This run uses the ASAP7 PDK with modified .lib files. The gates' delay, capacitance and power values were changed, so the results differ from those of the original ASAP7. The other PDK files (.lef, .gds, wire RC) are unchanged.

File: src/rtl/des_pkg.sv
// Shared DES definitions: controller states, key shift schedule and the
// standard permutation tables (entries are 1-based DES bit positions).
package des_pkg;

   typedef enum logic [1:0] {ST_IDLE, ST_LOAD, ST_ROUND, ST_DONE} state_e;
   typedef enum logic [1:0] {PERM_IP, PERM_FP, PERM_PC1, PERM_PC2} perm_e;

   localparam int SHIFTS [16] = '{1,1,2,2,2,2,2,2,1,2,2,2,2,2,2,1};

   localparam int IP_T [64] = '{
      58,50,42,34,26,18,10,2, 60,52,44,36,28,20,12,4,
      62,54,46,38,30,22,14,6, 64,56,48,40,32,24,16,8,
      57,49,41,33,25,17,9,1,  59,51,43,35,27,19,11,3,
      61,53,45,37,29,21,13,5, 63,55,47,39,31,23,15,7};

   localparam int FP_T [64] = '{
      40,8,48,16,56,24,64,32, 39,7,47,15,55,23,63,31,
      38,6,46,14,54,22,62,30, 37,5,45,13,53,21,61,29,
      36,4,44,12,52,20,60,28, 35,3,43,11,51,19,59,27,
      34,2,42,10,50,18,58,26, 33,1,41,9,49,17,57,25};

   localparam int PC1_T [56] = '{
      57,49,41,33,25,17,9,  1,58,50,42,34,26,18,
      10,2,59,51,43,35,27,  19,11,3,60,52,44,36,
      63,55,47,39,31,23,15, 7,62,54,46,38,30,22,
      14,6,61,53,45,37,29,  21,13,5,28,20,12,4};

   localparam int PC2_T [48] = '{
      14,17,11,24,1,5,   3,28,15,6,21,10,
      23,19,12,4,26,8,   16,7,27,20,13,2,
      41,52,31,37,47,55, 30,40,51,45,33,48,
      44,49,39,56,34,53, 46,42,50,36,29,32};

   function automatic int perm_src(input perm_e kind, input int j);
      case (kind)
         PERM_IP:  return IP_T[j];
         PERM_FP:  return FP_T[j];
         PERM_PC1: return PC1_T[j];
         default:  return PC2_T[j];
      endcase
   endfunction

   // Decrypt walks the schedule backwards: round 1 reuses C0,D0 (= C16,D16).
   function automatic logic [1:0] shift_amt(input logic [4:0] rnd, input logic dec);
      if (rnd == 5'd0 || rnd > 5'd16) return 2'd0;
      if (dec) return (rnd == 5'd1) ? 2'd0 : 2'(SHIFTS[17 - int'(rnd)]);
      return 2'(SHIFTS[int'(rnd) - 1]);
   endfunction

endpackage

File: src/rtl/des_key_sched.sv
// One key-schedule step: rotate C and D independently, then PC-2.
module des_key_sched
   import des_pkg::*;
(
   input  logic [27:0] c,
   input  logic [27:0] d,
   input  logic [1:0]  shamt,
   input  logic        right,
   output logic [27:0] c_nxt,
   output logic [27:0] d_nxt,
   output logic [47:0] subkey
);

   // DES left rotate moves bit k+s to bit k, i.e. a right shift of the vector.
   function automatic logic [27:0] rot28(input logic [27:0] x, input logic [1:0] s,
                                         input logic rt);
      logic [55:0] dbl, lft, rgt;
      dbl = {x, x};
      lft = dbl >> s;
      rgt = dbl << s;
      return rt ? rgt[55:28] : lft[27:0];
   endfunction

   assign c_nxt = rot28(c, shamt, right);
   assign d_nxt = rot28(d, shamt, right);

   des_perm #(.KIND(PERM_PC2), .IN_W(56), .OUT_W(48)) u_pc2 (
      .din  ({d_nxt, c_nxt}),
      .dout (subkey)
   );

endmodule

File: src/rtl/des_perm.sv
// Combinational bit permutation; dout[j] = din[table[j]-1], bit 0 = DES bit 1.
module des_perm
   import des_pkg::*;
#(
   parameter perm_e KIND  = PERM_IP,
   parameter int    IN_W  = 64,
   parameter int    OUT_W = 64
) (
   input  logic [IN_W-1:0]  din,
   output logic [OUT_W-1:0] dout
);

   // PC-1 drops parity bits and PC-2 drops eight key bits by design.
   logic din_unused;
   assign din_unused = ^din;

   for (genvar j = 0; j < OUT_W; j++) begin : g_bit
      localparam int SRC = perm_src(KIND, j) - 1;
      assign dout[j] = din[SRC];
   end

endmodule

File: src/rtl/des_round_controller.sv
// Iterative DES datapath controller: one Feistel round per cycle, external
// f-function, IP/FP and key schedule held locally.
module des_round_controller
   import des_pkg::*;
#(
   parameter int ROUNDS = 16
) (
   input  logic        clk,
   input  logic        rst,
   input  logic        in_valid,
   output logic        in_ready,
   input  logic [63:0] in_block,
   input  logic [63:0] in_key,
   input  logic        in_decrypt,
   output logic [31:0] f_r,
   output logic [47:0] f_k,
   input  logic [31:0] f_out,
   output logic        out_valid,
   input  logic        out_ready,
   output logic [63:0] out_block,
   output logic        busy,
   output logic [4:0]  round_cnt
);

   state_e      state;
   logic        dec;
   logic [63:0] blk_q, key_q;
   logic [31:0] l, r;
   logic [27:0] c, d;
   logic [4:0]  rnd;

   logic [63:0] ip_out, fp_out;
   logic [55:0] pc1_out;
   logic [27:0] c_nxt, d_nxt;
   logic [31:0] r_nxt;
   logic [1:0]  shamt;

   assign r_nxt = l ^ f_out;
   assign shamt = shift_amt(rnd, dec);

   des_perm #(.KIND(PERM_IP),  .IN_W(64), .OUT_W(64)) u_ip  (.din(blk_q), .dout(ip_out));
   des_perm #(.KIND(PERM_PC1), .IN_W(64), .OUT_W(56)) u_pc1 (.din(key_q), .dout(pc1_out));
   // Final round output is {R16,L16} in DES order: R16 occupies bits 0..31.
   des_perm #(.KIND(PERM_FP),  .IN_W(64), .OUT_W(64)) u_fp  (.din({r, r_nxt}), .dout(fp_out));

   des_key_sched u_ks (
      .c      (c),
      .d      (d),
      .shamt  (shamt),
      .right  (dec),
      .c_nxt  (c_nxt),
      .d_nxt  (d_nxt),
      .subkey (f_k)
   );

   assign f_r       = r;
   assign in_ready  = (state == ST_IDLE);
   assign busy      = (state != ST_IDLE);
   assign out_valid = (state == ST_DONE);
   assign round_cnt = rnd;

   always_ff @(posedge clk or posedge rst) begin
      if (rst) begin
         state     <= ST_IDLE;
         dec       <= 1'b0;
         blk_q     <= '0;
         key_q     <= '0;
         l         <= '0;
         r         <= '0;
         c         <= '0;
         d         <= '0;
         rnd       <= '0;
         out_block <= '0;
      end else begin
         case (state)
            ST_IDLE: if (in_valid) begin
               blk_q <= in_block;
               key_q <= in_key;
               dec   <= in_decrypt;
               state <= ST_LOAD;
            end
            ST_LOAD: begin
               {r, l} <= ip_out;
               {d, c} <= pc1_out;
               rnd    <= 5'd1;
               state  <= ST_ROUND;
            end
            ST_ROUND: begin
               l <= r;
               r <= r_nxt;
               c <= c_nxt;
               d <= d_nxt;
               if (rnd == 5'(ROUNDS)) begin
                  out_block <= fp_out;
                  rnd       <= '0;
                  state     <= ST_DONE;
               end else begin
                  rnd <= rnd + 5'd1;
               end
            end
            ST_DONE: if (out_ready) state <= ST_IDLE;
            default: state <= ST_IDLE;
         endcase
      end
   end

endmodule
File: config.mk
export PLATFORM = asap7
export DESIGN_NAME = des_round_controller
export DESIGN_NICKNAME = d
export VERILOG_FILES = /design/src/rtl/des_pkg.sv /design/src/rtl/des_key_sched.sv /design/src/rtl/des_perm.sv /design/src/rtl/des_round_controller.sv
export SDC_FILE = /design/constraint.sdc
export NUM_CORES = 1
export LEC_CHECK = 0
export ABC_AREA = 0
export BC_NLDM_LIB_FILES = /design/modified/asap7sc7p5t_AO_RVT_FF_nldm_211120.lib /design/modified/asap7sc7p5t_INVBUF_RVT_FF_nldm_220122.lib /design/modified/asap7sc7p5t_OA_RVT_FF_nldm_211120.lib /design/modified/asap7sc7p5t_SIMPLE_RVT_FF_nldm_211120.lib /design/modified/asap7sc7p5t_SEQ_RVT_FF_nldm_220123.lib
export BUFFER_PORTS_ARGS = -buffer_cell BUFx2_ASAP7_75t_R
export CORE_MARGIN = 0.75
export CORE_UTILIZATION = 50
export CORNER = BC
export CTS_CLUSTER_DIAMETER = 50
export DETAILED_ROUTE_END_ITERATION = 6
export HOLD_SLACK_MARGIN = 2.0
export PLACE_DENSITY_LB_ADDON = 0.12
export SLEW_MARGIN = 25
export SYNTH_ARGS = -nofsm -noshare
export SYNTH_HDL_FRONTEND = slang
export SYNTH_SLANG_ARGS = --single-unit
File: constraint.sdc
# times in ps, capacitances in fF
create_clock -name clk -period 930 [get_ports clk]
set_input_delay 93 -clock clk [delete_from_list [all_inputs] [get_ports clk]]
set_output_delay 93 -clock clk [all_outputs]
set_load 2 [all_outputs]
File: asap7_excerpts/config.mk
# Excerpt of asap7/config.mk
# The design's config.mk overrides what is set with ?=.
export DONT_USE_CELLS          = *x1p*_ASAP7* *xp*_ASAP7*
export DONT_USE_CELLS          += SDF* ICG*
export IO_PLACER_H             ?= M4
export IO_PLACER_V             ?= M5
export MIN_ROUTING_LAYER       ?= M2
export MIN_CLK_ROUTING_LAYER   ?= M4
export MAX_ROUTING_LAYER       ?= M7
File: asap7_excerpts/tech.lef
# Excerpt of asap7/lef/asap7_tech_1x_201209.lef
LAYER M2
  TYPE ROUTING ;
  DIRECTION HORIZONTAL ;
  WIDTH 0.018 ;
  PITCH 0.045 0.036 ;
END M2
LAYER M3
  TYPE ROUTING ;
  DIRECTION VERTICAL ;
  PITCH 0.036 ;
  WIDTH 0.018 ;
END M3
LAYER M4
  TYPE ROUTING ;
  DIRECTION HORIZONTAL ;
  PITCH 0.048 ;
  WIDTH 0.024 ;
END M4
LAYER M5
  TYPE ROUTING ;
  DIRECTION VERTICAL ;
  PITCH 0.048 ;
  WIDTH 0.024 ;
END M5
LAYER M6
  TYPE ROUTING ;
  DIRECTION HORIZONTAL ;
  PITCH 0.064 ;
  WIDTH 0.032 ;
END M6
LAYER M7
  TYPE ROUTING ;
  DIRECTION VERTICAL ;
  PITCH 0.064 ;
  WIDTH 0.032 ;
  TYPE ROUTING ;
  DIRECTION VERTICAL ;
END M7
# Excerpt of asap7/lef/asap7sc7p5t_28_R_1x_220121a.lef
SITE asap7sc7p5t
  CLASS CORE ;
  SIZE 0.054 BY 0.270 ;
END asap7sc7p5t
File: asap7_excerpts/setRC.tcl
# Excerpt of asap7/setRC.tcl
# Resistance in kohm and capacitance in fF, per um of wire. Final timing uses extracted values instead.
set_layer_rc -layer M2 -resistance 4.62311E-02 -capacitance 1.84542E-01
set_layer_rc -layer M3 -resistance 3.63251E-02 -capacitance 1.53955E-01
set_layer_rc -layer M4 -resistance 2.03083E-02 -capacitance 1.89434E-01
set_layer_rc -layer M5 -resistance 1.93005E-02 -capacitance 1.71593E-01
set_layer_rc -layer M6 -resistance 1.18619E-02 -capacitance 1.76146E-01
set_layer_rc -layer M7 -resistance 1.25311E-02 -capacitance 1.47030E-01
set_wire_rc -signal -resistance 3.23151E-02 -capacitance 1.73323E-01
set_wire_rc -clock -resistance 5.13971E-02 -capacitance 1.44549E-01
File: asap7_excerpts/modified/cells.lib
/* modified .lib: these are not the original PDK's values */
/* Excerpt of the modified library that the flow read. Cells: for some kinds of gate, the type with
   the most total area after synthesis of run 1. It also covers part of the worst setup path after
   synthesis of run 1. Some of that path's arcs have their delay table, with only the index points
   near the path's slews and loads. Of an arc's conditions, only those that set its delay on the
   path are kept. The other tables are samples, cut to their first index points. Units and nominal
   conditions, the same in each file, are given once. Other cells, attributes and tables are
   omitted. */
/* /design/modified/asap7sc7p5t_AO_RVT_FF_nldm_211120.lib (modified) */
library (asap7sc7p5t_AO_RVT_FF_nldm_211120) {
  delay_model : table_lookup;
  capacitive_load_unit (1,ff);
  leakage_power_unit : "1pW";
  time_unit : "1ps";
  voltage_unit : "1V";
  input_threshold_pct_fall : 50;
  input_threshold_pct_rise : 50;
  nom_voltage : 0.77;
  output_threshold_pct_fall : 50;
  output_threshold_pct_rise : 50;
  slew_lower_threshold_pct_fall : 10;
  slew_lower_threshold_pct_rise : 10;
  slew_upper_threshold_pct_fall : 90;
  slew_upper_threshold_pct_rise : 90;
  lu_table_template (delay_template_7x7_x1) {
    variable_1 : input_net_transition;
    variable_2 : total_output_net_capacitance;
  }
  cell (AO21x1_ASAP7_75t_R) {
    area : 0.08748;
    leakage_power () {
      value : 137.785;
    }
    pin (Y) {
      direction : output;
      function : "(A1 * A2) + (B)";
    }
    pin (A1) {
      direction : input;
      capacitance : 0.638608;
    }
    pin (A2) {
      direction : input;
      capacitance : 0.653198;
    }
    pin (B) {
      direction : input;
      capacitance : 0.653497;
    }
  }
  cell (AOI211x1_ASAP7_75t_R) {
    area : 0.17496;
    pin (Y) {
      direction : output;
      function : "(!A1 * !B * !C) + (!A2 * !B * !C)";
      timing () {
        related_pin : "A2";
        timing_sense : negative_unate;
        timing_type : combinational;
        cell_fall (delay_template_7x7_x1) {
          index_1 ("20, 40, 80");
          index_2 ("0.72, 1.44");
          values ( \
            "23.1256, 27.5341", \
            "29.5671, 35.2327", \
            "38.2474, 45.4849" \
          );
        }
      }
    }
    pin (A1) {
      direction : input;
      capacitance : 0.943243;
    }
    pin (A2) {
      direction : input;
      capacitance : 1.02691;
    }
    pin (B) {
      direction : input;
      capacitance : 1.00433;
    }
    pin (C) {
      direction : input;
      capacitance : 1.09147;
    }
  }
}
/* /design/modified/asap7sc7p5t_INVBUF_RVT_FF_nldm_220122.lib (modified) */
library (asap7sc7p5t_INVBUF_RVT_FF_nldm_211120) {
  lu_table_template (delay_template_7x7_x1) {
    variable_1 : input_net_transition;
    variable_2 : total_output_net_capacitance;
  }
  cell (BUFx2_ASAP7_75t_R) {
    area : 0.0729;
    leakage_power () {
      value : 136.556;
    }
    pin (Y) {
      direction : output;
      function : "A";
    }
    pin (A) {
      direction : input;
      capacitance : 0.82517;
    }
  }
  cell (BUFx4f_ASAP7_75t_R) {
    area : 0.11664;
    pin (Y) {
      direction : output;
      function : "A";
      timing () {
        related_pin : "A";
        timing_sense : positive_unate;
        timing_type : combinational;
        cell_rise (delay_template_7x7_x1) {
          index_1 ("20, 40, 80");
          index_2 ("5.76, 11.52");
          values ( \
            "34.0552, 41.4696", \
            "40.571, 48.15", \
            "49.0613, 56.678" \
          );
        }
      }
    }
    pin (A) {
      direction : input;
      capacitance : 1.55863;
    }
  }
  cell (INVx1_ASAP7_75t_R) {
    area : 0.04374;
    leakage_power () {
      value : 56.0999;
    }
    pin (Y) {
      direction : output;
      function : "!A";
    }
    pin (A) {
      direction : input;
      capacitance : 0.96404;
    }
  }
  cell (INVx4_ASAP7_75t_R) {
    area : 0.08748;
    pin (Y) {
      direction : output;
      function : "!A";
      timing () {
        related_pin : "A";
        timing_sense : negative_unate;
        timing_type : combinational;
        cell_fall (delay_template_7x7_x1) {
          index_1 ("20, 40, 80");
          index_2 ("2.88, 5.76");
          values ( \
            "7.0588, 9.84494", \
            "8.83223, 12.5961", \
            "10.9273, 15.8944" \
          );
        }
      }
    }
    pin (A) {
      direction : input;
      capacitance : 3.65655;
    }
  }
}
/* /design/modified/asap7sc7p5t_OA_RVT_FF_nldm_211120.lib (modified) */
library (asap7sc7p5t_OA_RVT_FF_nldm_211120) {
  lu_table_template (delay_template_7x7_x1) {
    variable_1 : input_net_transition;
    variable_2 : total_output_net_capacitance;
  }
  power_lut_template (power_template_7x7_x1) {
    variable_1 : input_transition_time;
    variable_2 : total_output_net_capacitance;
  }
  cell (OA21x2_ASAP7_75t_R) {
    area : 0.10206;
    leakage_power () {
      value : 159.831;
    }
    pin (Y) {
      direction : output;
      function : "(A1 * B) + (A2 * B)";
      timing () {
        related_pin : "B";
        timing_sense : positive_unate;
        timing_type : combinational;
        when : "(A1 * !A2)";
        cell_fall (delay_template_7x7_x1) {
          index_1 ("5, 10, 20, 40");
          index_2 ("1.44, 2.88");
          values ( \
            "22.317, 26.189", \
            "25.2769, 29.1509", \
            "30.8328, 34.7426", \
            "38.8251, 42.991" \
          );
        }
      }
      internal_power () {
        related_pin : "B";
        when : "(!A1 * A2)";
        rise_power (power_template_7x7_x1) {
          index_1 ("5, 10");
          index_2 ("1.44, 2.88, 5.76");
          values ( \
            "0.165825, 0.173499, 0.182051", \
            "0.161319, 0.168484, 0.17749" \
          );
        }
      }
    }
    pin (A1) {
      direction : input;
      capacitance : 0.77913;
    }
    pin (A2) {
      direction : input;
      capacitance : 0.817097;
    }
    pin (B) {
      direction : input;
      capacitance : 0.801764;
    }
  }
}
/* /design/modified/asap7sc7p5t_SIMPLE_RVT_FF_nldm_211120.lib (modified) */
library (asap7sc7p5t_SIMPLE_RVT_FF_nldm_250407) {
  lu_table_template (delay_template_7x7) {
    variable_1 : input_net_transition;
    variable_2 : total_output_net_capacitance;
  }
  power_lut_template (power_template_7x7) {
    variable_1 : input_transition_time;
    variable_2 : total_output_net_capacitance;
  }
  cell (AND2x2_ASAP7_75t_R) {
    area : 0.08748;
    cell_leakage_power : 93.2173;
    leakage_power () {
      value : 93.2173;
    }
    pin (Y) {
      direction : output;
      function : "(A * B)";
      timing () {
        related_pin : "A";
        timing_sense : positive_unate;
        timing_type : combinational;
        cell_rise (delay_template_7x7) {
          index_1 ("5, 10, 20");
          index_2 ("1.44, 2.88, 5.76");
          values ( \
            "15.9792, 18.7153, 23.4351", \
            "17.0457, 19.7792, 24.4928", \
            "18.9492, 21.6972, 26.4248" \
          );
        }
      }
    }
    pin (A) {
      direction : input;
      capacitance : 0.548561;
    }
    pin (B) {
      direction : input;
      capacitance : 0.559701;
    }
  }
  cell (MAJx2_ASAP7_75t_R) {
    area : 0.13122;
    cell_leakage_power : 133.707;
    leakage_power () {
      value : 133.707;
    }
    pin (Y) {
      direction : output;
      function : "(A * B) + (A * C) + (B * C)";
      timing () {
        related_pin : "A";
        timing_sense : positive_unate;
        timing_type : combinational;
        cell_rise (delay_template_7x7) {
          index_1 ("5, 10");
          index_2 ("1.44, 2.88");
          values ( \
            "18.5878, 21.4636", \
            "20.2033, 23.0747" \
          );
        }
      }
    }
    pin (A) {
      direction : input;
      capacitance : 0.930725;
    }
    pin (B) {
      direction : input;
      capacitance : 1.76349;
    }
    pin (C) {
      direction : input;
      capacitance : 1.51865;
    }
  }
  cell (NAND2x1_ASAP7_75t_R) {
    area : 0.08748;
    cell_leakage_power : 126.329;
    leakage_power () {
      value : 126.329;
    }
    pin (Y) {
      direction : output;
      function : "(!A) + (!B)";
      timing () {
        related_pin : "A";
        timing_sense : negative_unate;
        timing_type : combinational;
        cell_rise (delay_template_7x7) {
          index_1 ("5, 10");
          index_2 ("0.72, 1.44, 2.88");
          values ( \
            "9.77122, 12.2941, 17.1981", \
            "11.8364, 14.3743, 19.3118" \
          );
        }
      }
      internal_power () {
        related_pin : "B";
        rise_power (power_template_7x7) {
          index_1 ("5, 10");
          index_2 ("0.72, 1.44, 2.88");
          values ( \
            "0.282301, 0.308647, 0.332752", \
            "0.257475, 0.280333, 0.306919" \
          );
        }
      }
    }
    pin (A) {
      direction : input;
      capacitance : 1.03582;
    }
    pin (B) {
      direction : input;
      capacitance : 1.03733;
    }
  }
  cell (NOR2x1_ASAP7_75t_R) {
    area : 0.08748;
    cell_leakage_power : 46.3316;
    leakage_power () {
      value : 46.3316;
    }
    pin (Y) {
      direction : output;
      function : "(!A * !B)";
      timing () {
        related_pin : "A";
        timing_sense : negative_unate;
        timing_type : combinational;
        cell_rise (delay_template_7x7) {
          index_1 ("5, 10");
          index_2 ("0.72, 1.44");
          values ( \
            "11.0517, 14.1287", \
            "13.0369, 16.2121" \
          );
        }
      }
    }
    pin (A) {
      direction : input;
      capacitance : 1.34001;
    }
    pin (B) {
      direction : input;
      capacitance : 1.35815;
    }
  }
  cell (OR2x2_ASAP7_75t_R) {
    area : 0.08748;
    cell_leakage_power : 111.071;
    leakage_power () {
      value : 111.071;
    }
    pin (Y) {
      direction : output;
      function : "(A) + (B)";
    }
    pin (A) {
      direction : input;
      capacitance : 0.602825;
    }
    pin (B) {
      direction : input;
      capacitance : 0.600644;
    }
  }
  cell (OR3x2_ASAP7_75t_R) {
    area : 0.10206;
    pin (Y) {
      direction : output;
      function : "(A) + (B) + (C)";
      timing () {
        related_pin : "A";
        timing_sense : positive_unate;
        timing_type : combinational;
        cell_fall (delay_template_7x7) {
          index_1 ("5, 10");
          index_2 ("2.88, 5.76, 11.52");
          values ( \
            "34.6375, 41.0199, 51.7286", \
            "36.2714, 42.656, 53.3643" \
          );
        }
      }
    }
    pin (A) {
      direction : input;
      capacitance : 0.6873;
    }
    pin (B) {
      direction : input;
      capacitance : 0.643791;
    }
    pin (C) {
      direction : input;
      capacitance : 0.675578;
    }
  }
  cell (TIEHIx1_ASAP7_75t_R) {
    area : 0.04374;
    cell_leakage_power : 1.23673;
    leakage_power () {
      value : 1.23673;
    }
    pin (H) {
      direction : output;
      function : "1";
    }
  }
  cell (XNOR2x2_ASAP7_75t_R) {
    area : 0.16038;
    cell_leakage_power : 140.472;
    leakage_power () {
      value : 140.472;
    }
    pin (Y) {
      direction : output;
      function : "(A * B) + (!A * !B)";
      timing () {
        related_pin : "A";
        timing_sense : non_unate;
        timing_type : combinational;
        cell_rise (delay_template_7x7) {
          index_1 ("5, 10, 20");
          index_2 ("1.44, 2.88");
          values ( \
            "26.3338, 29.2134", \
            "27.8012, 30.6876", \
            "30.3694, 33.2522" \
          );
        }
      }
    }
    pin (A) {
      direction : input;
      capacitance : 1.50431;
    }
    pin (B) {
      direction : input;
      capacitance : 1.40993;
    }
  }
}
/* /design/modified/asap7sc7p5t_SEQ_RVT_FF_nldm_220123.lib (modified) */
library (asap7sc7p5t_SEQ_RVT_FF_nldm_220123) {
  lu_table_template (delay_template_7x7) {
    variable_1 : input_net_transition;
    variable_2 : total_output_net_capacitance;
  }
  power_lut_template (passive_power_template_7x1) {
    variable_1 : input_transition_time;
  }
  cell (DFFASRHQNx1_ASAP7_75t_R) {
    area : 0.37908;
    leakage_power () {
      value : 226.898;
    }
    pin (QN) {
      direction : output;
      function : "IQN";
      timing () {
        related_pin : "CLK";
        timing_sense : non_unate;
        timing_type : rising_edge;
        cell_rise (delay_template_7x7) {
          index_1 ("5, 10, 20");
          index_2 ("2.88, 5.76");
          values ( \
            "86.5911, 104.689", \
            "89.4485, 107.543", \
            "94.5119, 112.612" \
          );
        }
      }
    }
    pin (CLK) {
      direction : input;
      capacitance : 0.613845;
      internal_power () {
        when : "(!D * !RESETN * !SETN * !QN)";
        rise_power (passive_power_template_7x1) {
          index_1 ("5, 10, 20");
          values ( \
            "0.264255, 0.260431, 0.256728" \
          );
        }
      }
    }
    pin (D) {
      direction : input;
      capacitance : 0.760583;
    }
    pin (RESETN) {
      direction : input;
      capacitance : 0.979549;
    }
    pin (SETN) {
      direction : input;
      capacitance : 1.42064;
    }
    ff (IQN,IQNN) {
      clear : "!SETN";
      clocked_on : "CLK";
      next_state : "!D";
      preset : "!RESETN";
    }
  }
}
The following results are with the modified .lib, not the original.
After elaboration in Yosys (flattened, before gate mapping)
Memories as Yosys holds them, arrays and structs flattened.
Index checks and enable logic that the tools add are counted.
{"block": "op_classes", "n_bitwise": 3, "mux": 24, "order_cmp": 3, "eq_ne": 8, "n_reduce_logical": 8, "shifts": 4, "n_addsub": 3}
{"operator": "32-bit case mux with 2 select lines", "n": 2}
{"operator": "28-bit case mux with 2 select lines", "n": 2}
{"operator": "56-bit by 2-bit << shifter with 56-bit output", "n": 2}
{"operator": "56-bit by 2-bit right shift with 28-bit output", "n": 2}
{"operator": "32-bit by 5-bit >= comparator with 1-bit output (second input constant)", "n": 2}
{"operator": "32-bit inverter", "n": 2}
{"operator": "28-bit two-way mux", "n": 2}
{"operator": "32-bit XOR", "n": 1}
{"operator": "2-bit two-way mux", "n": 12}
{"operator": "5-bit case mux with 2 select lines", "n": 1}
{"operator": "2-bit case mux with 4 select lines", "n": 1}
{"operator": "5-bit by 1-bit subtractor with 6-bit output (second input constant)", "n": 1}
{"operator": "5-bit by 5-bit subtractor with 6-bit output (first input constant)", "n": 1}
{"operator": "5-bit by 1-bit adder with 5-bit output (second input constant)", "n": 1}
{"operator": "5-bit by 1-bit equality test with 1-bit output (second input constant)", "n": 1}
{"operator": "5-bit equality test (second input constant)", "n": 1}
{"operator": "5-bit greater-than comparator (second input constant)", "n": 1}
{"operator": "5-bit logical NOT", "n": 1}
{"operator": "5-bit two-way mux", "n": 1}
{"operator": "2-bit equality test (second input constant)", "n": 2}
{"operator": "2-bit inequality test (second input constant)", "n": 2}
{"operator": "2-bit AND reduction", "n": 2}
{"operator": "2-bit nonzero test", "n": 2}
{"operator": "1-bit two-way mux", "n": 3}
{"operator": "other kinds (5)", "n": 5}
{"block": "totals", "elab_cells": 65, "register_bits": 319, "rom_bits": 1024, "inputBits": 165, "mem_count": 2}
{"memory": "(name not given)", "words": 16, "width": 32, "read_ports": 1, "rd_clocked_by_memory_dff": 0, "write_ports": 0, "line": "des_pkg.sv:47", "rtl": "return 2'(SHIFTS[int'(rnd) - 1]);"}
{"memory": "(name not given)", "words": 16, "width": 32, "read_ports": 1, "rd_clocked_by_memory_dff": 0, "write_ports": 0, "line": "des_pkg.sv:46", "rtl": "if (dec) return (rnd == 5'd1) ? 2'd0 : 2'(SHIFTS[17 - int'(rnd)]);"}

Depth between registers and ports, before layout
Gate-level depths: netlist of run 1.
{"block": "logic_depth", "word_depth": 12, "mapped_depth": 10, "depth_no_buf": 7}

Modules after synthesis
A second synthesis of run 1 with hierarchy kept.
{"block": "unflattened", "hier_cells": 2510, "hier_area_um2": 311.356}
{"mod": "des_round_controller", "instances": 1, "cells_each": 1787, "area_each_um2": 251.009}
{"mod": "des_key_sched", "instances": 1, "cells_each": 491, "area_each_um2": 43.434}
{"mod": "des_perm (u_fp ...)", "instances": 2, "cells_each": 64, "area_each_um2": 4.666}
{"mod": "des_perm (u_pc1)", "instances": 1, "cells_each": 56, "area_each_um2": 4.082}
{"mod": "des_perm (u_ks.u_pc2)", "instances": 1, "cells_each": 48, "area_each_um2": 3.499}

Worst setup path after synthesis of run 1
OpenSTA, ideal clock, no wires.
{"block": "synth_path", "kind": "register -> output", "start": "register rnd[4] (netlist: round_cnt[4])", "end": "output f_k[21]", "arrival_ps": 437.0, "path_slack_ps": 400.0, "stages_incl_launch_ff": 10, "required_ps": 837.0, "path_buffers": 3, "path_cell_list": "DFFASRHQNx1 BUFx6f INVx4 OR3x2 OAI21x1 BUFx2 BUFx4f AOI211x1 OR3x1 OA21x2"}
{"block": "synth_via", "elab_chain_len": 11, "word_cells_on_any_way": 22}
{"element": "start, declared", "line": "des_round_controller.sv:30", "rtl": "logic [4:0] rnd;"}
{"element": "start signal, assigned", "line": "des_round_controller.sv:98", "rtl": "rnd <= rnd + 5'd1;"}
{"element": "5-bit by 5-bit subtractor with 6-bit output", "line": "des_pkg.sv:46"}
{"element": "32-bit inverter (implied by the code)", "line": "des_pkg.sv:46"}
{"element": "32-bit by 5-bit >= comparator with 1-bit output (implied by the code)", "line": "des_pkg.sv:46"}
{"element": "2-bit two-way mux (implied by the code) (2 in series)", "line": "des_pkg.sv:46"}
{"element": "2-bit two-way mux (2 in series)", "line": "des_pkg.sv:46"}
{"element": "2-bit two-way mux", "line": "des_pkg.sv:47"}
{"element": "2-bit two-way mux *", "line": "des_pkg.sv:46"}
{"element": "56-bit by 2-bit right shift with 28-bit output / 56-bit by 2-bit << shifter with 56-bit output (equally long branches)", "line": "des_key_sched.sv:19, des_key_sched.sv:20"}
{"element": "28-bit two-way mux *", "line": "des_key_sched.sv:21", "rtl": "return rt ? rgt[55:28] : lft[27:0];"}
{"element": "end, declared", "line": "des_round_controller.sv:16", "rtl": "output logic [47:0] f_k,"}
Mark *: on every way between the ends. The rest lies on a longest branch, timed or not.

Worst setup path after layout of run 1
{"block": "layout_path", "start": "register rnd[4] (netlist: round_cnt[4])", "end": "output f_k[22]"}
The elaborated chain is that of the path after synthesis.

Use of the excerpt's cells after synthesis of run 1
{"cell_type": "DFFASRHQNx1", "n": 312, "total_area_um2": 118.273}
{"cell_type": "OA21x2", "n": 267, "total_area_um2": 27.250}
{"cell_type": "NAND2x1", "n": 208, "total_area_um2": 18.196}
{"cell_type": "AO21x1", "n": 171, "total_area_um2": 14.959}
{"cell_type": "BUFx2", "n": 180, "total_area_um2": 13.122}
{"cell_type": "AND2x2", "n": 77, "total_area_um2": 6.736}
{"cell_type": "INVx1", "n": 134, "total_area_um2": 5.861}
{"cell_type": "XNOR2x2", "n": 32, "total_area_um2": 5.132}
{"cell_type": "AOI211x1", "n": 26, "total_area_um2": 4.549}
{"cell_type": "NOR2x1", "n": 43, "total_area_um2": 3.762}
{"cell_type": "OR2x2", "n": 33, "total_area_um2": 2.887}
{"cell_type": "BUFx4f", "n": 2, "total_area_um2": 0.233}
{"cell_type": "OR3x2", "n": 2, "total_area_um2": 0.204}
{"cell_type": "MAJx2", "n": 1, "total_area_um2": 0.131}
{"cell_type": "INVx4", "n": 1, "total_area_um2": 0.087}
{"cell_type": "TIEHIx1", "n": 1, "total_area_um2": 0.044}
{"cell_type": "types not in the excerpt (24)", "n": 398, "total_area_um2": 47.968}
{"cell_type": "total", "n": 1888, "total_area_um2": 269.395}

Cell delays on the worst setup path before layout of run 1
OpenSTA, ideal clock, no wires.
{"block": "synth_path_start", "kind": "register -> output", "launch_clk_at_ps": 0.0}
{"cell_type": "DFFASRHQNx1", "pins": "CLK->QN", "edges": "rise->rise", "input_transition_ps": 0.0, "fanout": 2, "load_fF": 3.40, "cell_delay_ps": 87.0}
{"cell_type": "BUFx6f", "pins": "A->Y", "edges": "rise->rise", "input_transition_ps": 56.9, "fanout": 10, "load_fF": 10.52, "cell_delay_ps": 45.2}
{"cell_type": "INVx4", "pins": "A->Y", "edges": "rise->fall", "input_transition_ps": 27.4, "fanout": 3, "load_fF": 3.32, "cell_delay_ps": 8.2}
{"cell_type": "OR3x2", "pins": "A->Y", "edges": "fall->fall", "input_transition_ps": 10.0, "fanout": 5, "load_fF": 4.80, "cell_delay_ps": 40.5}
{"cell_type": "OAI21x1", "pins": "A1->Y", "edges": "fall->rise", "input_transition_ps": 25.5, "fanout": 8, "load_fF": 7.36, "cell_delay_ps": 55.8}
{"cell_type": "BUFx2", "pins": "A->Y", "edges": "rise->rise", "input_transition_ps": 90.5, "fanout": 10, "load_fF": 7.44, "cell_delay_ps": 64.1}
{"cell_type": "BUFx4f", "pins": "A->Y", "edges": "rise->rise", "input_transition_ps": 47.9, "fanout": 10, "load_fF": 7.17, "cell_delay_ps": 44.1}
{"cell_type": "AOI211x1", "pins": "A2->Y", "edges": "rise->fall", "input_transition_ps": 26.9, "fanout": 1, "load_fF": 0.68, "cell_delay_ps": 25.1}
{"cell_type": "OR3x1", "pins": "C->Y", "edges": "fall->fall", "input_transition_ps": 36.4, "fanout": 2, "load_fF": 1.38, "cell_delay_ps": 36.2}
{"cell_type": "OA21x2", "pins": "B->Y", "edges": "fall->fall", "input_transition_ps": 17.2, "fanout": 1, "load_fF": 2.00, "cell_delay_ps": 30.8}
{"block": "synth_capture", "arrival_ps": 437.0, "required_ps": 837.0, "path_slack_ps": 400.0}

The following results are with the modified .lib, not the original.
==> flow_summary.toml, run 1 <==
[clock_tree]
cts_tree = "built"
ctsLongestPathBuffers = 3
cts_setup_buffers = 0
path_clk_slew_ps = 42
cts_buffers = 15
cts_sinks = 312
insertion_delay_ps = 144
ctsHtreeMaxLevel = 1
cts_root_buf = "BUFx8"

[sta]
setup_violations = 0
relSlewSlack = 0.2911
tightest_slew_ps = 226.9
clock_skew_ps = 17.72
fin_crit_sh = 0.9583
final-max-slew-violation-count = 0
period_minus_slack_ps = 891.2
max_freq_mhz = 1122
grt_setup_unrepaired = "no"
fin_setup_tns_ps = 0
hold_viol = 0

[critical_path]
crit_path_start_kind = "flip-flop"
cp_max_fo = 40
critical_path_required_ps = 837
r2r_slack_ps = 241
cp-endpoint = "f_k[22]"
cp_cell_sequence = "BUFx3 > INVx4 > OR3x2 > OA21x2 > BUFx6f > AO21x1 > OA211x2 > AOI21x1 > BUFx2"
arrival_ps = 798
timing.rr.start = "round_cnt[4]$_DFFE_PP0P_"
slowest_stage = "OA21x2"
reg2reg_to = "c[21]$_DFFE_PP0P_"
cp-startpoint = "round_cnt[4]$_DFFE_PP0P_"
endpoint_kind = "primary output"
reg2reg_depth = 9
path_class = "flip-flop to primary output"
max_stage_delay_ps = 108

[cells_and_area]
n_antenna_cell = 0
nFillCells = 2816
fin_nets = 2826
drive_gt1_frac = 0.4727
seq_area_um2 = 118.3
multi_input_area_um2 = 131.3
syn_to_final_growth_pct = 22.17

[detailed_routing]
vias = 21680
wl_um = 6859
drt_first_pass_iters = 4
ant_nets = 0
vias_per_cell = 7.633
avgRoutedWirePerCell_um = 2.415
drtIter0Drc = 657
drc = 0

[status]
run_status = "complete, no violations"

[power]
total_power_mw = 3.795
p_switching_mw = 1.834
pwr-share-comb = 0.655
power_density_mw_per_mm2 = 11530
internal_power_mw = 1.961
p_leak_nw = 237.8
irDropWorstVdd_mv = 3.730
p_sw_frac = 0.4833
p_clk_frac = 0.095
pwr-share-seq = 0.250

[global_routing]
grt_pass1_wl_um = 10480
overflow = 0
grt_pass1_vias = 19290
track_usage = 0.1318
grt_max_degree = 78

[synth]
synth-seq-cells = 312
synth_fa_ha_area_frac = 0.0004871
synth_comb_area_leader = "compound AO/OA/AOI/OAI gates"
synth_most_common_cell = "DFFASRHQNx1"
syn_area_per_cell_um2 = 0.1427
synth_cells = 1888
netlist_area_um2 = 269.4
synth_common_cells = "DFFASRHQNx1 (312), OA21x2 (267), NAND2x1 (208)"
synth_cell_types = 40
synth_xor_area_frac = 0.01965
synth-simple-area-share = 0.1414
synth-async-reset-ratio = 1.000
netlist.top_cell.by_area = "DFFASRHQNx1"
synth_flop_cell = "DFFASRHQNx1"
ys_seq_area_frac = 0.4390
synth-compound-area-share = 0.3247
yosys_warnings = 1
yosys-top-cells-area = "DFFASRHQNx1 (44%), OA21x2 (10%), OA211x2 (7.1%), NAND2x1 (6.8%), AO21x1 (5.6%)"
yosysTopAreaCellShare = 0.4390

[placed_design]
gp_congestion = 0.5834
dpl.hpwl_um = 4592
numPortBuffers = 308

[floorplanning]
die_h_um = 24.71
core_um2 = 531.7
die_area_um2 = 610.6
io-pin-count = 317
fp-row-count = 85
die_width_um = 24.71
floorplan.initialDensity = 0.5067

[flow_run]
drv_cap = 0

[hold_path]
hp-class = "input pin to flip-flop"
[sequential cells by signal, summed over array words and instances (netlist names)]
signal,cells
c,28
out_block,64
key_q,56
f_r,32
blk_q,64
d,28
l,32
state,2
round_cnt,5
dec,1
[how the worst min path moves through the flow]
stage	depth (start not counted)	to	start
2_1_floorplan	1	l[31]$_DFFE_PP0P_	l[31]$_DFFE_PP0P_
3_3_place_gp	1	l[31]$_DFFE_PP0P_	l[31]$_DFFE_PP0P_
3_5_place_dp	1	l[31]$_DFFE_PP0P_	l[31]$_DFFE_PP0P_
4_1_cts	3	key_q[24]$_DFFE_PP0P_	in_key[24]
5_1_grt	4	state[1]$_DFFE_PP0P_	out_ready
6_report	4	state[1]$_DFFE_PP0P_	out_ready
[area by class of cell]
type,instances,area share
timing repair buffer,634,0.1494
inverter,136,0.01843
sequential,312,0.3594
clock inverter,5,0.001816
clock buffer,21,0.01555
multi-input combinational,1250,0.3989
tie,312,0.04146
tap,170,0.01506
[per-stage QoR]
stage | worst slack [ps] | util | hold slack (ps) | std cells | area (um^2)
floorplan | 175.0 | - | 77.61 | 2199 | 283.0
global placement | 208.8 | 0.5651 | 79.75 | 2524 | 300.4
detailed placement | 209.2 | 0.5659 | 81.49 | 2527 | 300.9
CTS | 47.00 | 0.6145 | 2.107 | 2829 | 326.7
global route | 21.50 | 0.6191 | 2.814 | 2840 | 329.1
finish | 38.76 | 0.6191 | 2.641 | 2840 | 329.1
[logic make-up (layout without fill, tap and decap cells)]
| group | count (synthesis) | after routing |
|---|---|---|
| AO/OA/AOI/OAI | 786 | 786 |
| AND/OR/NAND/NOR | 430 | 430 |
| buffers and inverters | 325 | 796 |
| flip-flops | 312 | 312 |
| XOR/XNOR | 33 | 33 |
| adder cells (fa/ha/maj) | 1 | 1 |
| other | 1 | 312 |
[power by group through the flow]
stage / sequential, mW / combinational (mW) / clock (mW)
floorplan: 0.937 / 2.03 / 0
global placement: 0.958 / 2.41 / 0
detailed placement: 0.961 / 2.42 / 0
CTS: 0.948 / 2.46 / 0.366
global route: 0.966 / 2.58 / 0.378
finish: 0.949 / 2.48 / 0.361
[worst max-delay path, delay by kind of cell (launching register included)]
kind	cells	cell delay (ps)
compound gates	4	233
buf+inv	4	215
simple gates	1	85
flops	1	103
[per-layer routing]
layer	vias up	wire, um	global-route usage
M1	7750	-	-
M2	12050	2425	0.3133
M3	1640	3481	0.2805
M4	239	764	0.02617
M5	0	187	0.02179
M6	0	0	0
M7	-	0	0
[cells in the final DEF (no fill, tap or decap), drive strengths merged, types with 3 or more instances in the layout]
cell type  instances
BUF              655
AOI211            26
OA21             267
AO32               6
AOI21             52
AO22              11
AO211              4
AND3              46
OAI22              6
AO21             171
OAI21             25
NAND2            208
DFFASRHQN        312
AND2              78
AOI22             11
OR3               13
AO221             25
OA211            163
OR2               33
INV              140
TIEHI            312
AOI221            11
NOR2              47
OA22               6
OR4                3
XNOR2             32
[what timing repair did]
item | CTS | global route
gates resized for setup | 0 | 0
hold buffers | 276 | 3
hold endpoints to repair | 218 | 21
No activity file was read; power rests on OpenSTA's default activity.
==> run 2: changes to the inputs <==
--- a/config.mk
+++ b/config.mk
@@ -13,9 +13,8 @@
 export CORNER = BC
 export CTS_CLUSTER_DIAMETER = 50
 export DETAILED_ROUTE_END_ITERATION = 6
-export HOLD_SLACK_MARGIN = 2.0
+export HOLD_SLACK_MARGIN = 15.0
 export PLACE_DENSITY_LB_ADDON = 0.12
-export SLEW_MARGIN = 25
 export SYNTH_ARGS = -nofsm -noshare
 export SYNTH_HDL_FRONTEND = slang
 export SYNTH_SLANG_ARGS = --single-unit
The following results are with the modified .lib, not the original.
==> run 2 against run 1 <==
Compared with the run above:
- setup slack better by 0.26 ps
- critical path type unchanged
- flip-flop and latch count did not move
- first-iteration DRC count down 15%
- non-clock buffer count grew 3
- count of clock-buffer cells in the layout fell by 3
- critical path depth did not move
- critical endpoint is now f_k[9]
- design area decreased by 0.54%
- clock power hardly changed
- combinational power about the same
- highest routed layer is now M6
- power fell by 0.32%
==> flow_summary.toml, run 2 (synthesis results as in run 1) <==
[status]
run_status = "complete, no violations"

[detailed_routing]
drtIter0Drc = 556
vias_per_cell = 7.544
drc = 0
m2_length_um = 2425
dr_wl_m4_um = 737
wl_um = 6874
route.m3.wl_um = 3518
avgRoutedWirePerCell_um = 2.419
drt_first_pass_iters = 4
ant_nets = 0
vias = 21440

[cells_and_area]
fin_nets = 2829
nFillCells = 2788
reg_top3 = "blk_q (64), out_block (64), key_q (56)"
final_cells = 2842
n_antenna_cell = 0
syn_to_final_growth_pct = 21.52
final_cell_mix = "BUFx2 (601), DFFASRHQNx1 (312), TIEHIx1 (312), OA21x2 (267), NAND2x1 (206)"
drive_gt1_frac = 0.4731
final_common_cell = "BUFx2"
fin_util = 0.6157
final_area_um2 = 327.4

[power]
pwr-share-comb = 0.654
p_leak_nw = 234.2
total_power_mw = 3.783
p_sw_frac = 0.4828
pwr-share-seq = 0.251
p_switching_mw = 1.826
irDropWorstVdd_mv = 4.131
p_clk_frac = 0.095
internal_power_mw = 1.956
power_density_mw_per_mm2 = 11560

[clock_tree]
cts_buffers = 15
cts_tree = "built"
insertion_delay_ps = 140
cts_root_buf = "BUFx8"
ctsLongestPathBuffers = 3
ctsHtreeMaxLevel = 1
cts-resized-gates = 0
cts_sinks = 312
path_clk_slew_ps = 33

[global_routing]
overflow = 0
grt_pass1_wl_um = 10530
grt_max_degree = 78
track_usage = 0.1325
grt_pass1_vias = 19340

[placed_design]
gp_congestion = 0.5834
dpl_cell_area_um2 = 300.4
dpl.hpwl_um = 4580
place_inst = 2524
numPortBuffers = 308

[critical_path]
critical_path_required_ps = 837
crit_path_start_kind = "flip-flop"
timing.rr.start = "round_cnt[4]$_DFFE_PP0P_"
arrival_ps = 798
cp-startpoint = "round_cnt[4]$_DFFE_PP0P_"
endpoint_kind = "primary output"
cp_max_fo = 40
path_class = "flip-flop to primary output"

[floorplanning]
io-pin-count = 317
fp-row-count = 85
floorplan.initialDensity = 0.5067
die_h_um = 24.71
die_area_um2 = 610.6
core_um2 = 531.7
die_width_um = 24.71

[sta]
setup_violations = 0
final-max-slew-violation-count = 0
relSlewSlack = 0.1891
hold_viol = 0
clock_skew_ps = 12.50
tightest_slew_ps = 259.5
grt_setup_unrepaired = "no"
fin_setup_tns_ps = 0
fin_crit_sh = 0.9580
max_freq_mhz = 1122
period_minus_slack_ps = 891.0

[flow_run]
drv_cap = 0

[hold_path]
min_from = "in_key[48]"
hp-class = "input pin to flip-flop"
run 2: cell types whose count changed in the layout (fill, tap and decap cells not counted), sizes merged:
cell  previous run  this run
INV            140       142
run 2: power by group through the flow:
| stage | logic, mW | registers, mW | clock network, mW |
|---|---|---|---|
| final | 2.47 | 0.950 | 0.358 |
| after global routing | 2.57 | 0.966 | 0.374 |
| after CTS | 2.46 | 0.949 | 0.361 |
| after global placement | 2.41 | 0.958 | 0 |
| after detailed placement | 2.42 | 0.961 | 0 |
| after floorplan | 2.03 | 0.937 | 0 |
run 2: cell type report:
| type | count | area [um^2] | area share |
|---|---|---|---|
| Sequential cell | 312 | 118.3 | 0.3613 |
| Timing Repair Buffer | 637 | 47.55 | 0.1452 |
| Tie cell | 312 | 13.65 | 0.04169 |
| Clock buffer | 18 | 4.899 | 0.01496 |
| Tap cell | 170 | 4.957 | 0.01514 |
| Inverter | 136 | 6.065 | 0.01853 |
| Multi-Input combinational cell | 1250 | 131.3 | 0.4011 |
| Clock inverter | 7 | 0.6853 | 0.002093 |
run 2: worst paths after layout:
check / endpoint / slack [ps] / depth (start not counted)
max in group asynchronous: blk_q[39]$_DFFE_PP0P_ / 648 / 6
setup / recovery: f_k[9] / 39 / 9
setup reg to reg: c[21]$_DFFE_PP0P_ / 241 / 9
min in group asynchronous: key_q[0]$_DFFE_PP0P_ / 32 / 5
hold reg to reg: l[18]$_DFFE_PP0P_ / 78 / 2
hold / removal: key_q[48]$_DFFE_PP0P_ / 19 / 4
run 2: per-stage QoR:
stage | worst slack (ps) | hold WS, ps
6_report | 39.02 | 19.24
5_1_grt | 19.91 | 15.23
4_1_cts | 45.27 | 15.03
3_5_place_dp | 206.2 | 81.50
3_3_place_gp | 208.8 | 79.75
2_1_floorplan | 175.0 | 77.61
run 2: worst max-delay path, cell delays in order (launching register included):
cell and delay (ps):
DFFASRHQNx1 104, BUFx3 79, INVx4 11, OR3x2 84, OA21x2 109, BUFx6f 79
AO21x1 41, OA211x2 57, AOI21x1 26, BUFx2 44
run 2: layer usage:
| layer | global-route usage | part of all wire |
|---|---|---|
| M7 | 0 | 0 |
| M3 | 0.2838 | 0.51 |
| M4 | 0.02801 | 0.11 |
| M5 | 0.02139 | 0.027 |
| M6 | 0 | 0.00058 |
| M2 | 0.3115 | 0.35 |
run 2: timing repair:
item,in CTS,in global routing
hold buffers,284,9
setup buffers,0,0
hold endpoints to repair,219,27
==> run 3: changes to the inputs <==
--- a/config.mk
+++ b/config.mk
@@ -8,8 +8,10 @@
 export ABC_AREA = 0
 export BC_NLDM_LIB_FILES = /design/modified/asap7sc7p5t_AO_RVT_FF_nldm_211120.lib /design/modified/asap7sc7p5t_INVBUF_RVT_FF_nldm_220122.lib /design/modified/asap7sc7p5t_OA_RVT_FF_nldm_211120.lib /design/modified/asap7sc7p5t_SIMPLE_RVT_FF_nldm_211120.lib /design/modified/asap7sc7p5t_SEQ_RVT_FF_nldm_220123.lib
 export BUFFER_PORTS_ARGS = -buffer_cell BUFx2_ASAP7_75t_R
+export CELL_PAD_IN_SITES_DETAIL_PLACEMENT = 1
+export CELL_PAD_IN_SITES_GLOBAL_PLACEMENT = 2
 export CORE_MARGIN = 0.75
-export CORE_UTILIZATION = 50
+export CORE_UTILIZATION = 29
 export CORNER = BC
 export CTS_CLUSTER_DIAMETER = 50
 export DETAILED_ROUTE_END_ITERATION = 6
The following results are with the modified .lib, not the original.
==> run 3 against run 2 <==
Compared with the run above:
- critical path depth shrank 1
- via count grew 2.4%
- combinational power grew 6%
- fmax shrank 0.30%
- critical endpoint is now f_k[8]
- count of clock-buffer cells in the layout grew 4
- clock skew grew 2.0 ps
- critical path type unchanged
==> flow_summary.toml, run 3 (synthesis results as in run 1) <==
[detailed_routing]
drc = 0
drt_first_pass_iters = 4
wl_um = 8267
drtIter0Drc = 432
vias_per_cell = 7.124
vias = 21950
ant_nets = 0
avgRoutedWirePerCell_um = 2.683

[clock_tree]
cts_setup_buffers = 0
path_clk_slew_ps = 37
cts_root_buf = "BUFx8"
cts_sinks = 312
insertion_delay_ps = 147
cts_tree = "built"
ctsLongestPathBuffers = 3
cts_buffers = 17
ctsHtreeMaxLevel = 1
cts-resized-gates = 0

[placed_design]
dpl.hpwl_um = 5403
numPortBuffers = 308
gp_congestion = 0.5553

[floorplanning]
die_width_um = 31.98
die_h_um = 31.98
io-pin-count = 317
fp-row-count = 112
floorplan.initialDensity = 0.2925
die_area_mm2 = 0.001023
core_um2 = 921.0

[power]
p_clk_frac = 0.102
irDropWorstVdd_mv = 3.192
p_leak_nw = 245.0
p_sw_frac = 0.4808
power_density_mw_per_mm2 = 11680
p_switching_mw = 1.912
internal_power_mw = 2.065
pwr-share-comb = 0.658
pwr-share-seq = 0.240

[cells_and_area]
reg_top3 = "blk_q (64), out_block (64), key_q (56)"
drive_gt1_frac = 0.4971
n_antenna_cell = 0
final_cell_mix = "BUFx2 (733), DFFASRHQNx1 (312), TIEHIx1 (312), OA21x2 (267), NAND2x1 (206)"
fin_util = 0.3697
syn_to_final_growth_pct = 26.41
final_common_cell = "BUFx2"
fin_nets = 2954

[sta]
clock_skew_ps = 14.52
tightest_slew_ps = 289.3
hold_viol = 0
setup_violations = 0
period_minus_slack_ps = 893.7
final-max-slew-violation-count = 0
relSlewSlack = 0.09583
max_freq_mhz = 1119
fin_setup_tns_ps = 0
grt_setup_unrepaired = "no"
fin_crit_sh = 0.9609

[critical_path]
path_class = "flip-flop to primary output"
endpoint_kind = "primary output"
reg2reg_to = "key_q[56]$_DFFE_PP0P_"
timing.rr.start = "state[1]$_DFFE_PP0P_"
crit_path_start_kind = "flip-flop"
arrival_ps = 801
reg2reg_depth = 6
critPathMostFrequentCell = "AO21x1"
path_buf_inv = 3
cp_max_fo = 38
r2r_slack_ps = 96
critPathTopFamily = "compound AO/OA/AOI/OAI gates"
critical_path_required_ps = 837
max_stage_delay_ps = 128
cp_cell_sequence = "INVx1 > AO21x1 > OA21x2 > BUFx6f > AO21x1 > OA211x2 > NOR2x1 > BUFx2"
slowest_stage = "OA21x2"

[hold_path]
hp-class = "input pin to flip-flop"
hold_depth = 4
min_from = "in_block[36]"
worstHoldEndpoint = "blk_q[36]$_DFFE_PP0P_"

[global_routing]
grt_pass1_wl_um = 12340
grt_pass1_vias = 20960
grt_max_degree = 86
overflow = 0
track_usage = 0.09465

[flow_run]
drv_cap = 0

[status]
run_status = "complete, no violations"
[run 3: area by class of cell]
type,count,area [um^2]
Clock buffer,22,5.584
Inverter,136,6.065
Fill cell,5668,580.5
Tie cell,312,13.65
Clock inverter,8,1.166
Multi-Input combinational cell,1250,131.3
Timing Repair Buffer,760,56.31
Tap cell,281,8.194
Sequential cell,312,118.3
[run 3: worst max-delay path by stage]
stage,to,from,cells after the start
after floorplan,blk_q[0]$_DFFE_PP0P_,rst,1
after global placement,key_q[56]$_DFFE_PP0P_,state[1]$_DFFE_PP0P_,5
after detailed placement,key_q[56]$_DFFE_PP0P_,state[1]$_DFFE_PP0P_,5
after CTS,f_k[1],round_cnt[2]$_DFFE_PP0P_,8
after global routing,f_k[22],round_cnt[2]$_DFFE_PP0P_,8
final,f_k[8],round_cnt[2]$_DFFE_PP0P_,8
[run 3: power by group through the flow]
stage	Clock [mW]	Sequential [mW]	Combinational, mW
3_5_place_dp	0	0.970	2.48
2_1_floorplan	0	0.937	2.03
3_3_place_gp	0	0.968	2.47
6_report	0.407	0.955	2.62
4_1_cts	0.418	0.957	2.62
5_1_grt	0.432	0.974	2.74
[run 3: worst register-to-register path, stage by stage, from the launching register on]
cell and delay, ps:
DFFASRHQNx1 138, BUFx3 94, AND2x2 105, NAND2x2 192, BUFx3 138, OA21x2 105, BUFx2 30
[run 3: per-layer routing]
layer  wire length, um  global-route usage  up-vias
M2                3442              0.2213    12860
M7                   0                   0        -
M4                 427             0.01727      223
M3                4194              0.2044      861
M1                   -                   -     8008
M5                 203             0.01451        0
M6                   0                   0        0
[run 3: stage by stage]
stage | std cells | setup slack, ps | total power [mW] | area, um^2 | hold WS (ps)
6_report | 3081 | 36.34 | 3.978 | 340.5 | 20.57
3_3_place_gp | 2629 | 151.5 | 3.434 | 303.0 | 80.34
4_1_cts | 3080 | 40.26 | 3.998 | 340.5 | 15.53
2_1_floorplan | 2199 | 175.0 | 2.964 | 283.0 | 77.61
5_1_grt | 3081 | 17.48 | 4.146 | 340.5 | 16.39
3_5_place_dp | 2629 | 149.8 | 3.446 | 303.0 | 82.54
[run 3: what timing repair did]
action,4_1_cts,5_1_grt
hold buffers,421,1
setup endpoints to repair,0,0
hold endpoints to repair,251,1
